--- src/rtl/key_cmd_gen.sv ---
// Keyboard-to-game command generator: maps held HID keycodes to game commands
// with DAS/auto-repeat timing and a single-entry output buffer.
//
// state     | meaning
// ----------|----------------------------------------------------------
// ST_IDLE   | no mapped key held; nothing to repeat
// ST_DAS    | LEFT/RIGHT held, waiting out the delay before first repeat
// ST_REPEAT | LEFT/RIGHT or SOFT_DROP auto-repeating at its period
// ST_HOLD   | ROTATE/HARD_DROP held; already issued once, no repeat
module key_cmd_gen #(
  parameter int unsigned DAS_FRAMES  = 8,
  parameter int unsigned ARR_FRAMES  = 3,
  parameter int unsigned DROP_FRAMES = 2
) (
  input  logic       frame_clk,
  input  logic       Reset,
  input  logic [7:0] keycode,
  input  logic       cmd_ready,
  output logic       cmd_valid,
  output logic [2:0] cmd,
  output logic       cmd_drop
);

  typedef enum logic [1:0] {ST_IDLE, ST_DAS, ST_REPEAT, ST_HOLD} state_e;
  typedef enum logic [2:0] {
    CMD_NONE      = 3'd0,
    CMD_LEFT      = 3'd1,
    CMD_RIGHT     = 3'd2,
    CMD_SOFT_DROP = 3'd3,
    CMD_ROTATE    = 3'd4,
    CMD_HARD_DROP = 3'd5
  } cmd_e;

  // Terminal counts; parameters are expected in 1..255.
  localparam logic [7:0] DAS_LAST  = 8'(DAS_FRAMES - 1);
  localparam logic [7:0] ARR_LAST  = 8'(ARR_FRAMES - 1);
  localparam logic [7:0] DROP_LAST = 8'(DROP_FRAMES - 1);

  function automatic cmd_e key_to_cmd(input logic [7:0] k);
    case (k)
      8'h04:   return CMD_LEFT;
      8'h07:   return CMD_RIGHT;
      8'h16:   return CMD_SOFT_DROP;
      8'h1A:   return CMD_ROTATE;
      8'h2C:   return CMD_HARD_DROP;
      default: return CMD_NONE;
    endcase
  endfunction

  state_e     state_q, state_d;
  logic [7:0] cnt_q, cnt_d, cnt_inc, rep_last;
  logic [7:0] prev_key;
  logic       cmd_valid_q, valid_d;
  cmd_e       cmd_q, cmd_d;
  logic       cmd_drop_q, drop_d;
  cmd_e       key_cmd;
  logic       gen;

  always_ff @(posedge frame_clk or posedge Reset) begin
    if (Reset) begin
      state_q     <= ST_IDLE;
      cnt_q       <= 8'd0;
      prev_key    <= 8'h00;
      cmd_valid_q <= 1'b0;
      cmd_q       <= CMD_NONE;
      cmd_drop_q  <= 1'b0;
    end else begin
      state_q     <= state_d;
      cnt_q       <= cnt_d;
      prev_key    <= keycode;
      cmd_valid_q <= valid_d;
      cmd_q       <= cmd_d;
      cmd_drop_q  <= drop_d;
    end
  end

  always_comb begin
    state_d  = state_q;
    cnt_d    = cnt_q;
    gen      = 1'b0;
    key_cmd  = key_to_cmd(keycode);
    cnt_inc  = (cnt_q == 8'hFF) ? 8'hFF : cnt_q + 8'd1;
    rep_last = (key_cmd == CMD_SOFT_DROP) ? DROP_LAST : ARR_LAST;

    if (key_cmd == CMD_NONE) begin
      state_d = ST_IDLE;
      cnt_d   = 8'd0;
    end else if (keycode != prev_key) begin
      // Any change to a mapped key restarts timing for the new key.
      gen   = 1'b1;
      cnt_d = 8'd0;
      case (key_cmd)
        CMD_LEFT, CMD_RIGHT: state_d = ST_DAS;
        CMD_SOFT_DROP:       state_d = ST_REPEAT;
        default:             state_d = ST_HOLD;
      endcase
    end else begin
      case (state_q)
        ST_DAS: begin
          if (cnt_q == DAS_LAST) begin
            gen     = 1'b1;
            state_d = ST_REPEAT;
            cnt_d   = 8'd0;
          end else begin
            cnt_d = cnt_inc;
          end
        end
        ST_REPEAT: begin
          if (cnt_q == rep_last) begin
            gen   = 1'b1;
            cnt_d = 8'd0;
          end else begin
            cnt_d = cnt_inc;
          end
        end
        default: ;
      endcase
    end
  end

  // Single-entry buffer: a consume and a new load may happen on the same edge.
  always_comb begin
    valid_d = cmd_valid_q;
    cmd_d   = cmd_q;
    drop_d  = 1'b0;
    if (gen) begin
      if (!cmd_valid_q || cmd_ready) begin
        valid_d = 1'b1;
        cmd_d   = key_cmd;
      end else begin
        drop_d = 1'b1;
      end
    end else if (cmd_ready) begin
      valid_d = 1'b0;
    end
  end

  assign cmd_valid = cmd_valid_q;
  assign cmd       = cmd_q;
  assign cmd_drop  = cmd_drop_q;

endmodule

--- config.mk ---
export PLATFORM = asap7
export DESIGN_NAME = key_cmd_gen
export DESIGN_NICKNAME = d
export VERILOG_FILES = /design/src/rtl/key_cmd_gen.sv
export SDC_FILE = /design/constraint.sdc
export NUM_CORES = 1
export LEC_CHECK = 0
export CAP_MARGIN = 25
export CELL_PAD_IN_SITES_DETAIL_PLACEMENT = 1
export CELL_PAD_IN_SITES_GLOBAL_PLACEMENT = 2
export CORE_ASPECT_RATIO = 1.4
export CORE_MARGIN = 1.5
export CORE_UTILIZATION = 42
export CORNER = WC
export CTS_CLUSTER_DIAMETER = 8
export CTS_CLUSTER_SIZE = 24
export DETAILED_ROUTE_END_ITERATION = 10
export DONT_BUFFER_PORTS = 1
export GPL_TIMING_DRIVEN = 0
export PLACE_DENSITY_LB_ADDON = 0.1
export SYNTH_ARGS = -nofsm -noshare
export SYNTH_HDL_FRONTEND = slang
export SYNTH_SLANG_ARGS = --single-unit
export TNS_END_PERCENT = 50
--- constraint.sdc ---
# times in ps, capacitances in fF
create_clock -name frame_clk -period 645 [get_ports frame_clk]
set_clock_uncertainty 10 [all_clocks]
set_input_delay 129 -clock frame_clk [delete_from_list [all_inputs] [get_ports frame_clk]]
set_output_delay 129 -clock frame_clk [all_outputs]
set_load 1 [all_outputs]
==> Word level (Yosys, flattened, before mapping) <==
Cells that the tools add are included.
{ "op_classes": {"reduce_logical": 11, "mux": 23, "add_sub_neg": 1, "eq_ne": 15} }
{ "ops": {"columns": ["op", "count"], "rows": [
  ["$mux W8", 5],
  ["$eq A8 B3 Y1 const B", 3],
  ["$eq A8 B5 Y1 const B", 2],
  ["$pmux W8 S2", 1],
  ["$pmux W3 S5", 1],
  ["$mux W2", 5],
  ["$mux W1", 9],
  ["$add A8 B1 Y8 const B", 1],
  ["$eq A8 B2 Y1", 1],
  ["$eq A8 B6 Y1 const B", 1],
  ["$eq A8 B8 Y1 const B", 1],
  ["$ne A8 B8 Y1", 1],
  ["$eq A3 B2 Y1 const B", 2],
  ["$reduce_and A2 Y1", 3],
  ["$reduce_bool A3 Y1", 2],
  ["$pmux W2 S2", 1],
  ["$reduce_bool A4 Y1", 1],
  ["$eq A3 B1 Y1 const B", 1],
  ["$logic_not A3 Y1", 1],
  ["$eq A2 B1 Y1 const B", 1],
  ["$eq A2 B2 Y1 const B", 1],
  ["$ne A2 B1 Y1 const B", 1],
  ["$pmux W1 S2", 1],
  ["$reduce_bool A2 Y1", 1],
  ["other kinds (3)", 3]
]} }
{ "word_totals": {"out_inout_bits": 5, "inputBits": 11, "wordCells": 56, "ff_bits": 23} }

==> Logic depth before layout (Yosys ltp) <==
Gate-level depths: netlist of the first run.
{ "depth": {"word_depth": 11, "ltp_mapped": 8, "ltp_nobuf": 7} }

==> Worst setup path before layout of the first run <==
Ideal clock, no wire load.
{ "synth_path": {"path_type": "input to register", "from": "input keycode[2]", "to": "register cnt_q[6]", "n_path_buf": 1, "path_stages": 7, "setup_ps": 39.2, "path_slack_ps": 118.4, "arrival_time_ps": 477.4, "required_time_ps": 595.8, "cell_sequence": "BUFx6f > XNOR2x1 > OR4x1 > OR5x1 > OR4x2 > AO21x1 > AOI22x1"} }
{ "synth_via": {"elab_chain_len": 9, "elab_cells_between_ends": 16, "classes_between": "eq/ne: 8; mux: 6; reduce/logical: 2"} }
{ "synth_lines": {"columns": ["item", "line", "source"], "rows": [
  ["from (decl)", "17", "input logic [7:0] keycode,"],
  ["$eq A8 B6 Y1, or another cell as far along", "40", "case (k)"],
  ["$pmux W3 S5", "40", null],
  ["$eq A3 B2 Y1", "83", "rep_last = (key_cmd == CMD_SOFT_DROP) ? DROP_LAST : ARR_LAST;"],
  ["$mux W2", "83", null],
  ["$eq A8 B2 Y1", "109", "if (cnt_q == rep_last) begin"],
  ["$mux W8", "109", null],
  ["$pmux W8 S2", "98", "case (state_q)"],
  ["$mux W8", "88", "end else if (keycode != prev_key) begin"],
  ["$mux W8", "85", "if (key_cmd == CMD_NONE) begin"],
  ["to (signal assigned)", "69", "cnt_q <= cnt_d;"],
  ["to (decl)", "51", "logic [7:0] cnt_q, cnt_d, cnt_inc, rep_last;"]
]} }
Several ways; a longest one is shown, not always the timed one.
A chain may end at the register's enable or synchronous reset.

==> Worst setup path after layout of the first run <==
{ "layout_path": {"from": "register prev_key[4]", "to": "register cnt_q[6]"} }
{ "layout_via": {"elab_chain_len": 3, "elab_cells_between_ends": 4, "classes_between": "eq/ne: 1; mux: 2; reduce/logical: 1"} }
{ "layout_lines": {"columns": ["item", "line", "source"], "rows": [
  ["from (decl)", "52", "logic [7:0] prev_key;"],
  ["from (signal assigned)", "70", "prev_key <= keycode;"],
  ["$ne A8 B8 Y1 *", "88", null],
  ["$mux W8", "88", null],
  ["$mux W8", "85", null]
]} }
Every way passes the cells marked *; elsewhere a longest branch is shown, timed or not.

==> out/results.ini, run 1 <==
[synth]
synthArstFlopShare_pct=100
syn_avg_cell_area_um2=0.143
yosysWarnings=1
ys_types=34
ys_ff_latch=23
netlist_instances=143
synth_top_flop_cell=DFFASRHQNx1
yosysSeqAreaShare_pct=42.5
synth.cell_area_um2=20.5

[worst_setup_path]
crit_path_max_incr_delay_ps=99
start_kind=flop
cp.required_ps=679
path_max_fanout=7
critPathSlowestCell=OR4x2
crit_chain=XNOR2x2 > OR4x1 > OR5x1 > OR4x2 > AO21x1 > AOI22x1
path_class=flop to flop
endpoint_kind=flop
arrival_ps=540

[finish]
multiInputGateArea_um2=10.5
n_fill_cell=330
most-common-layout-cells=DFFASRHQNx1 (23), TIEHIx1 (23), INVx1 (18)
syn_to_final_growth_pct=18.9
diodes=0
nNetsFinal=189
layout-drive-gt1-share_pct=28.8
regArea_um2=8.72
stdcell_area_um2=24.4

[clocking]
cts_tree=done
clk_latency_ps=74
cts_inserted_buffers=3
clockBufferDepth=2
hold_buffers=0
post_cts_resized=0
postCtsSetupRepairBufs=0
cts_num_sinks=23
cts_max_level=1
path_clk_slew_ps=64
cts_root_buf=BUFx2

[route]
antenna_left=0
drc=0
firstDrtPassIters=2
drt-total-wl_um=391
via_per_inst=5.78
wl_per_cell_um=1.65
vias=1369
drtIter0Drc=13

[sta]
report.final.slew_viol_count=0
slew_headroom_pct=65.2
min_period_ps=506
fmax_ghz=1.98
finalSetupViolCount=0
tightest_slew_ps=111
tns_ps=0
finalHoldViolations=0
finalCritPeriodShare_pct=78.4
rsz0062_at_grt=false

[placement]
io_buffers=0
dp_hpwl_um=298
gp_congestion=0.515
place_area_um2=23.2

[power_and_ir_drop]
vdd_drop_max_mv=0.859
power_density_nw_per_um2=2280
p_leak_nw=233

[grt]
grt_usage_pct=5.11
grt_pass1_wl_um=641
overflow=0
grt_max_degree=24
first_global_vias=1384

[die]
fp.dieH_um=11.3
dieArea_um2=100
io_pins=16
rows=30
core_um2=47.7
start_util_pct=43.0
die_width_um=8.90

[min_path]
hp-class=input pin to flop

[outcome]
outcome=finished, final reports clean

[job]
maxCapViolCount=0

==> Yosys cell counts (2+ instances only) <==
cell type    count  share of area [%]
OR2x2            7                3.0
AND4x1           3                1.5
OR3x1            5                2.1
AND2x2           4                1.7
NAND2x1          8                3.4
OA21x2           5                2.5
BUFx2            4                1.4
AND5x1           3                1.7
OR4x1            3                1.5
INVx1           18                3.8
AO21x1          13                5.5
OAI21x1          6                3.4
XNOR2x2          8                6.3
DFFASRHQNx1     23                 43
AOI21x1          4                2.3
AO21x2           3                1.5
AND3x1           2               0.85
OR5x1            2                1.1
NOR2x1           6                2.6
XNOR2x1          2                1.7
==> metrics by stage <==
step / setup WS, ps / hold WS [ps] / total power [mW] / utilization [%] / cells
after global placement: 93.5 / 89.2 / 0.0359 / 48.7 / 225
final: 139 / 5.71 / 0.0555 / 51.1 / 237
after floorplan: 118 / 82.8 / 0.0350 / - / 165
after CTS: 136 / 2.64 / 0.0552 / 49.6 / 229
after detailed placement: 93.2 / 90.2 / 0.0361 / 48.7 / 225
after global routing: 124 / 0.0938 / 0.0575 / 51.1 / 237
==> where the power goes <==
part | total, mW | internal [mW] | switching (mW)
registers | 0.0262 | 0.0248 | 0.00143
clock network | 0.0193 | 0.00887 | 0.0104
logic | 0.00990 | 0.00511 | 0.00462
==> flip-flops by register name (all words and copies together) (netlist names) <==
name	cells
state_q	2
prev_key	8
cmd_valid	1
cnt_q	8
cmd	3
cmd_drop	1
==> worst max-delay path: cells and delay by family, from the launching register on <==
kind	cells	cell delay, ps
XOR/XNOR	1	57
AND/OR/NAND/NOR	3	243
AO/OA/AOI/OAI	2	67
flip-flops	1	98
==> cell type report <==
cell class | instances | area share (%)
plain buffers | 5 | 1.80
clock buffers | 4 | 1.74
inverters | 18 | 3.23
multi-input cells | 96 | 43.1
flip-flops and latches | 23 | 35.8
well taps | 60 | 7.18
tie cells | 23 | 4.13
repair buffers | 8 | 2.99
==> path summary, 6_finish.rpt <==
path | depth (start not counted) | start | to | slack [ps]
hold / removal | 0 | keycode[3] | prev_key[3]$_DFF_PP0_ | 6
max in group asynchronous | 2 | Reset | cmd[0]$_DFFE_PP0P_ | 505
min in group asynchronous | 1 | Reset | cnt_q[0]$_DFFE_PP0P_ | 27
setup / recovery | 6 | prev_key[4]$_DFF_PP0_ | cnt_q[6]$_DFFE_PP0P_ | 139
setup reg to reg | 6 | prev_key[4]$_DFF_PP0_ | cnt_q[6]$_DFFE_PP0P_ | 139
hold reg to reg | 1 | cnt_q[4]$_DFFE_PP0P_ | cnt_q[4]$_DFFE_PP0P_ | 88
==> per-layer routing <==
| layer | global-route usage (%) | part of all wire [%] | up-vias | wire length [um] |
|---|---|---|---|---|
| M7 | 0 | 0 | - | 0 |
| M6 | 0 | 0 | 0 | 0 |
| M5 | 2.01 | 3.8 | 0 | 15 |
| M4 | 1.90 | 5.9 | 16 | 23 |
| M3 | 11.9 | 57 | 44 | 223 |
| M2 | 8.79 | 33 | 777 | 129 |
| M1 | - | - | 532 | - |
==> logic make-up (layout without fill, tap and decap cells) <==
logic type / count (synthesis) / in the layout / share of synthesized area [%]
simple gates: 49 / 49 / 23.5
compound gates: 37 / 37 / 19.8
flops: 23 / 23 / 42.5
buf+inv: 23 / 35 / 5.97
xor+xnor: 10 / 10 / 7.97
other cells: 1 / 23 / 0.213
Note: power is estimated with default switching activity, not from simulation.
==> inputs of run 2 (changes only) <==
--- a/config.mk
+++ b/config.mk
@@ -10,7 +10,7 @@
 export CELL_PAD_IN_SITES_GLOBAL_PLACEMENT = 2
 export CORE_ASPECT_RATIO = 1.4
 export CORE_MARGIN = 1.5
-export CORE_UTILIZATION = 42
+export CORE_UTILIZATION = 38
 export CORNER = WC
 export CTS_CLUSTER_DIAMETER = 8
 export CTS_CLUSTER_SIZE = 24
==> constraint.sdc (replaced) <==
# times in ps, capacitances in fF
create_clock -name frame_clk -period 430 [get_ports frame_clk]
set_clock_uncertainty 10 [all_clocks]
set_input_delay 86 -clock frame_clk [delete_from_list [all_inputs] [get_ports frame_clk]]
set_output_delay 86 -clock frame_clk [all_outputs]
set_load 1 [all_outputs]
==> out/results.ini, run 2 (same netlist as run 1, synthesis figures left out) <==
[finish]
layout-drive-gt1-share_pct=34.7
nNetsFinal=205
diodes=0
stdcell_count=255
syn_to_final_growth_pct=25.5
most-common-layout-cells=BUFx2 (27), DFFASRHQNx1 (23), TIEHIx1 (23)
n_fill_cell=359
layout_commonest_cell=BUFx2
multiInputGateArea_um2=10.5
regArea_um2=8.72

[grt]
first_global_vias=1449
overflow=0
grt_pass1_wl_um=655
grt_usage_pct=4.63
grt_max_degree=24

[route]
drt-total-wl_um=399
wl_per_cell_um=1.56
antenna_left=0
drtIter0Drc=34
vias=1444
firstDrtPassIters=2
drc=0
via_per_inst=5.66

[power_and_ir_drop]
p_int_uw=59.4
power_density_nw_per_um2=3260
p_clk_share_pct=33.8
p_seq_share_pct=46.7
power_frac_comb_pct=19.5
vdd_drop_max_mv=0.895
p_sw_uw=24.4
power_uw=84.0
p_leak_nw=257
swShare_pct=29.0

[placement]
gp_congestion=0.500
dp.cells=227
dp_hpwl_um=302
io_buffers=0

[worst_setup_path]
endpoint_kind=flop
path_delay_family=simple AND/OR/NAND/NOR gates
critPathSlowestCell=DFFASRHQNx1
path_class=flop to flop
cp.required_ps=468
cp_num_buf_inv=0
path_max_fanout=7
crit_chain=XNOR2x2 > OR4x1 > OR5x1 > OR4x2 > AO21x1 > AOI22x1
crit_path_max_incr_delay_ps=99
start_kind=flop
arrival_ps=531

[outcome]
outcome=finished, violations left
violations=negative setup slack

[die]
start_util_pct=39.8
fp.dieH_um=11.7
dieArea_um2=108
core_um2=51.5
die_width_um=9.21
rows=31
io_pins=16

[sta]
tightest_slew_ps=99.3
finalHoldViolations=0
finalHoldWorstSlack_ps=9.06
finalSetupViolCount=13
timing.final.ws_setup_ps=-62.8
min_period_ps=493
report.final.slew_viol_count=0
rsz0062_at_grt=true
fmax_ghz=2.03
finalCritPeriodShare_pct=115
slew_headroom_pct=69.0

[clocking]
cts_inserted_buffers=3
cts_max_level=1
path_clk_slew_ps=63
cts_tree=done
clockBufferDepth=2
clk_latency_ps=73
cts_num_sinks=23
cts_root_buf=BUFx2

[min_path]
hp-class=input pin to asynchronous set/reset pin

[job]
maxCapViolCount=0

[run 2: cell count changes in the layout (fill, tap and decap cells not counted), sizes merged]
cell  previous run  this run
BUF             17        33
[run 2: worst paths after layout]
check	startpoint	endpoint	slack, ps	cells after the start
worst max-delay path	prev_key[0]$_DFF_PP0_	cnt_q[6]$_DFFE_PP0P_	-63	6
worst max register to register	prev_key[0]$_DFF_PP0_	cnt_q[6]$_DFFE_PP0P_	-63	6
min in group frame_clk	cmd_ready	cmd_drop$_DFF_PP0_	9	2
worst min-delay path	Reset	prev_key[7]$_DFF_PP0_	9	2
max in group asynchronous	Reset	cmd[1]$_DFFE_PP0P_	308	3
worst min register to register	cnt_q[4]$_DFFE_PP0P_	cnt_q[4]$_DFFE_PP0P_	89	1
[run 2: layout make-up]
type / instances / area share, %
multi-input combinational: 96 / 40.8
sequential: 23 / 33.9
timing repair buffer: 24 / 7.42
tap: 62 / 7.03
tie: 23 / 3.91
inverter: 18 / 3.06
buffer: 5 / 2.21
clock buffer: 4 / 1.64
[run 2: power groups by stage]
| stage | combinational (mW) | clock, mW | sequential [mW] |
|---|---|---|---|
| finish | 0.0164 | 0.0284 | 0.0392 |
| detailed placement | 0.0138 | 0 | 0.0405 |
| global placement | 0.0135 | 0 | 0.0403 |
| global route | 0.0174 | 0.0303 | 0.0396 |
| floorplan | 0.0124 | 0 | 0.0402 |
| CTS | 0.0158 | 0.0288 | 0.0393 |
[run 2: repair_timing]
item / in CTS / in global routing
resized for setup: 2 / 0
pin swaps: 9 / 1
setup endpoints to repair: 14 / 14
hold endpoints to repair: 8 / 5
setup buffers: 3 / 2
hold buffers: 16 / 1
[run 2: metrics by stage]
step	TNS [ps]	area (um2)	util, %	setup WS (ps)
after floorplan	-382	21.6	-	-46.9
after global placement	-708	23.4	45.4	-74.6
after detailed placement	-714	23.4	45.4	-77.4
after CTS	-696	25.2	49.0	-68.7
after global routing	-854	25.7	49.9	-76.1
final	-674	25.7	49.9	-62.8
[run 2: layer usage]
layer | vias to the layer above | routed length [um] | GRT usage (%)
M1 | 563 | - | -
M2 | 824 | 131 | 8.52
M3 | 44 | 231 | 10.9
M4 | 13 | 23 | 1.45
M5 | 0 | 12 | 1.44
M6 | 0 | 0 | 0
M7 | - | 0 | 0
[run 2: worst reg2reg max path, delay by kind of cell (launching register included)]
| kind | cells | stage delay, ps |
|---|---|---|
| AND/OR/NAND/NOR | 3 | 230 |
| flip-flops | 1 | 99 |
| AO/OA/AOI/OAI | 2 | 70 |
| XOR/XNOR | 1 | 58 |
==> inputs of run 3 (changes only) <==
--- a/config.mk
+++ b/config.mk
@@ -17,7 +17,7 @@
 export DETAILED_ROUTE_END_ITERATION = 10
 export DONT_BUFFER_PORTS = 1
 export GPL_TIMING_DRIVEN = 0
-export PLACE_DENSITY_LB_ADDON = 0.1
+export PLACE_DENSITY_LB_ADDON = 0.3
 export SYNTH_ARGS = -nofsm -noshare
 export SYNTH_HDL_FRONTEND = slang
 export SYNTH_SLANG_ARGS = --single-unit
==> out/results.ini, run 3 (same netlist as run 1, synthesis figures left out) <==
[power_and_ir_drop]
swShare_pct=29.4
p_leak_nw=261
p_seq_share_pct=46.5
p_sw_uw=24.8
p_clk_share_pct=34.0
power_density_nw_per_um2=3260
p_int_uw=59.4
power_frac_comb_pct=19.4
power_uw=84.4
vdd_drop_max_mv=0.761

[die]
io_pins=16
rows=31
dieArea_um2=108
die_width_um=9.21
core_um2=51.5
start_util_pct=39.8
fp.dieH_um=11.7

[finish]
most-common-layout-cells=BUFx2 (27), DFFASRHQNx1 (23), TIEHIx1 (23)
stdcell_area_um2=25.9
stdcell_count=256
diodes=0
syn_to_final_growth_pct=26.2
layout_commonest_cell=BUFx2
layout-drive-gt1-share_pct=35.1
n_fill_cell=363
nNetsFinal=206

[outcome]
outcome=finished, violations left
violations=negative setup slack

[sta]
fmax_ghz=2.02
min_period_ps=494
finalSetupViolCount=13
finalHoldViolations=0
finalCritPeriodShare_pct=115
report.final.slew_viol_count=0
timing.final.ws_setup_ps=-64.2
rsz0062_at_grt=true
tightest_slew_ps=100
slew_headroom_pct=68.6
tns_ps=-675

[clocking]
cts_max_level=1
clockBufferDepth=2
cts_num_sinks=23
clk_latency_ps=75
cts_root_buf=BUFx2
cts_inserted_buffers=3
path_clk_slew_ps=64
cts_tree=done

[route]
antenna_left=0
via_per_inst=5.74
dr_wl_m4_um=25
firstDrtPassIters=4
wl_m2_um=128
wl_m3_um=249
vias=1469
drt-total-wl_um=416
wl_per_cell_um=1.63
drc=0
drtIter0Drc=18

[grt]
overflow=0
grt_max_degree=24
first_global_vias=1500
grt_usage_pct=4.83
grt_pass1_wl_um=677

[placement]
place_area_um2=23.4
gp_congestion=0.507
dp.cells=227
dp_hpwl_um=308
io_buffers=0

[worst_setup_path]
rrSetupSlack_ps=-64
arrival_ps=527
cp.required_ps=462
endpoint_kind=flop
path_max_fanout=7
path_class=flop to flop
start_kind=flop

[min_path]
hp-class=input pin to asynchronous set/reset pin

[job]
maxCapViolCount=0

-- run 3: repair_timing --
item | in CTS | in global routing
hold buffers | 16 | 1
pin swaps | 10 | 1
gates resized for setup | 3 | 1
hold endpoints to repair | 8 | 5
endpoints found under the setup margin | 14 | 14
setup buffers | 5 | 1
-- run 3: power by group through the flow --
stage | clock, mW | sequential, mW | combinational [mW]
6_report | 0.0287 | 0.0393 | 0.0164
5_1_grt | 0.0306 | 0.0395 | 0.0175
4_1_cts | 0.0294 | 0.0394 | 0.0158
3_5_place_dp | 0 | 0.0405 | 0.0138
3_3_place_gp | 0 | 0.0404 | 0.0135
2_1_floorplan | 0 | 0.0402 | 0.0124
-- run 3: layout make-up --
class | count | area, um2 | share of cell area, %
multi-input cells | 96 | 10.6 | 40.8
flip-flops and latches | 23 | 8.72 | 33.7
inverters | 18 | 0.787 | 3.04
plain buffers | 5 | 0.569 | 2.20
tie cells | 23 | 1.01 | 3.89
repair buffers | 25 | 2.00 | 7.72
clock buffers | 4 | 0.423 | 1.63
well taps | 62 | 1.81 | 6.99
-- run 3: routing by layer --
metal	up-vias	track usage [%]	share of wire, %
M3	63	12.2	60
M5	0	1.67	2.9
M7	-	0	0
M2	829	7.79	31
M1	565	-	-
M4	12	1.37	6.0
M6	0	0	0
-- run 3: through the flow --
stage,util [%],setup WS [ps],hold slack (ps)
finish,50.2,-64.2,7.07
floorplan,-,-46.9,57.1
CTS,49.3,-67.1,5.15
detailed placement,45.4,-75.6,57.4
global placement,45.4,-72.5,57.4
global route,50.2,-74.2,3.01
-- run 3: path summary, 6_finish.rpt --
kind,cells after the start,endpoint,startpoint
worst max-delay path,6,cnt_q[0]$_DFFE_PP0P_,prev_key[4]$_DFF_PP0_
worst min-delay path,2,prev_key[1]$_DFF_PP0_,Reset
worst max register to register,6,cnt_q[0]$_DFFE_PP0P_,prev_key[4]$_DFF_PP0_
worst min register to register,1,cnt_q[4]$_DFFE_PP0P_,cnt_q[4]$_DFFE_PP0P_
max in group asynchronous,3,cmd_valid$_DFFE_PP0P_,Reset
min in group frame_clk,2,cmd_drop$_DFF_PP0_,cmd_ready
-- run 3: worst max-delay path, stage by stage (launching register included) --
cell	delay (ps)
DFFASRHQNx1	99
XNOR2x2	57
OR4x1	58
OR5x1	83
OR4x2	93
BUFx2	42
OAI22x1	19
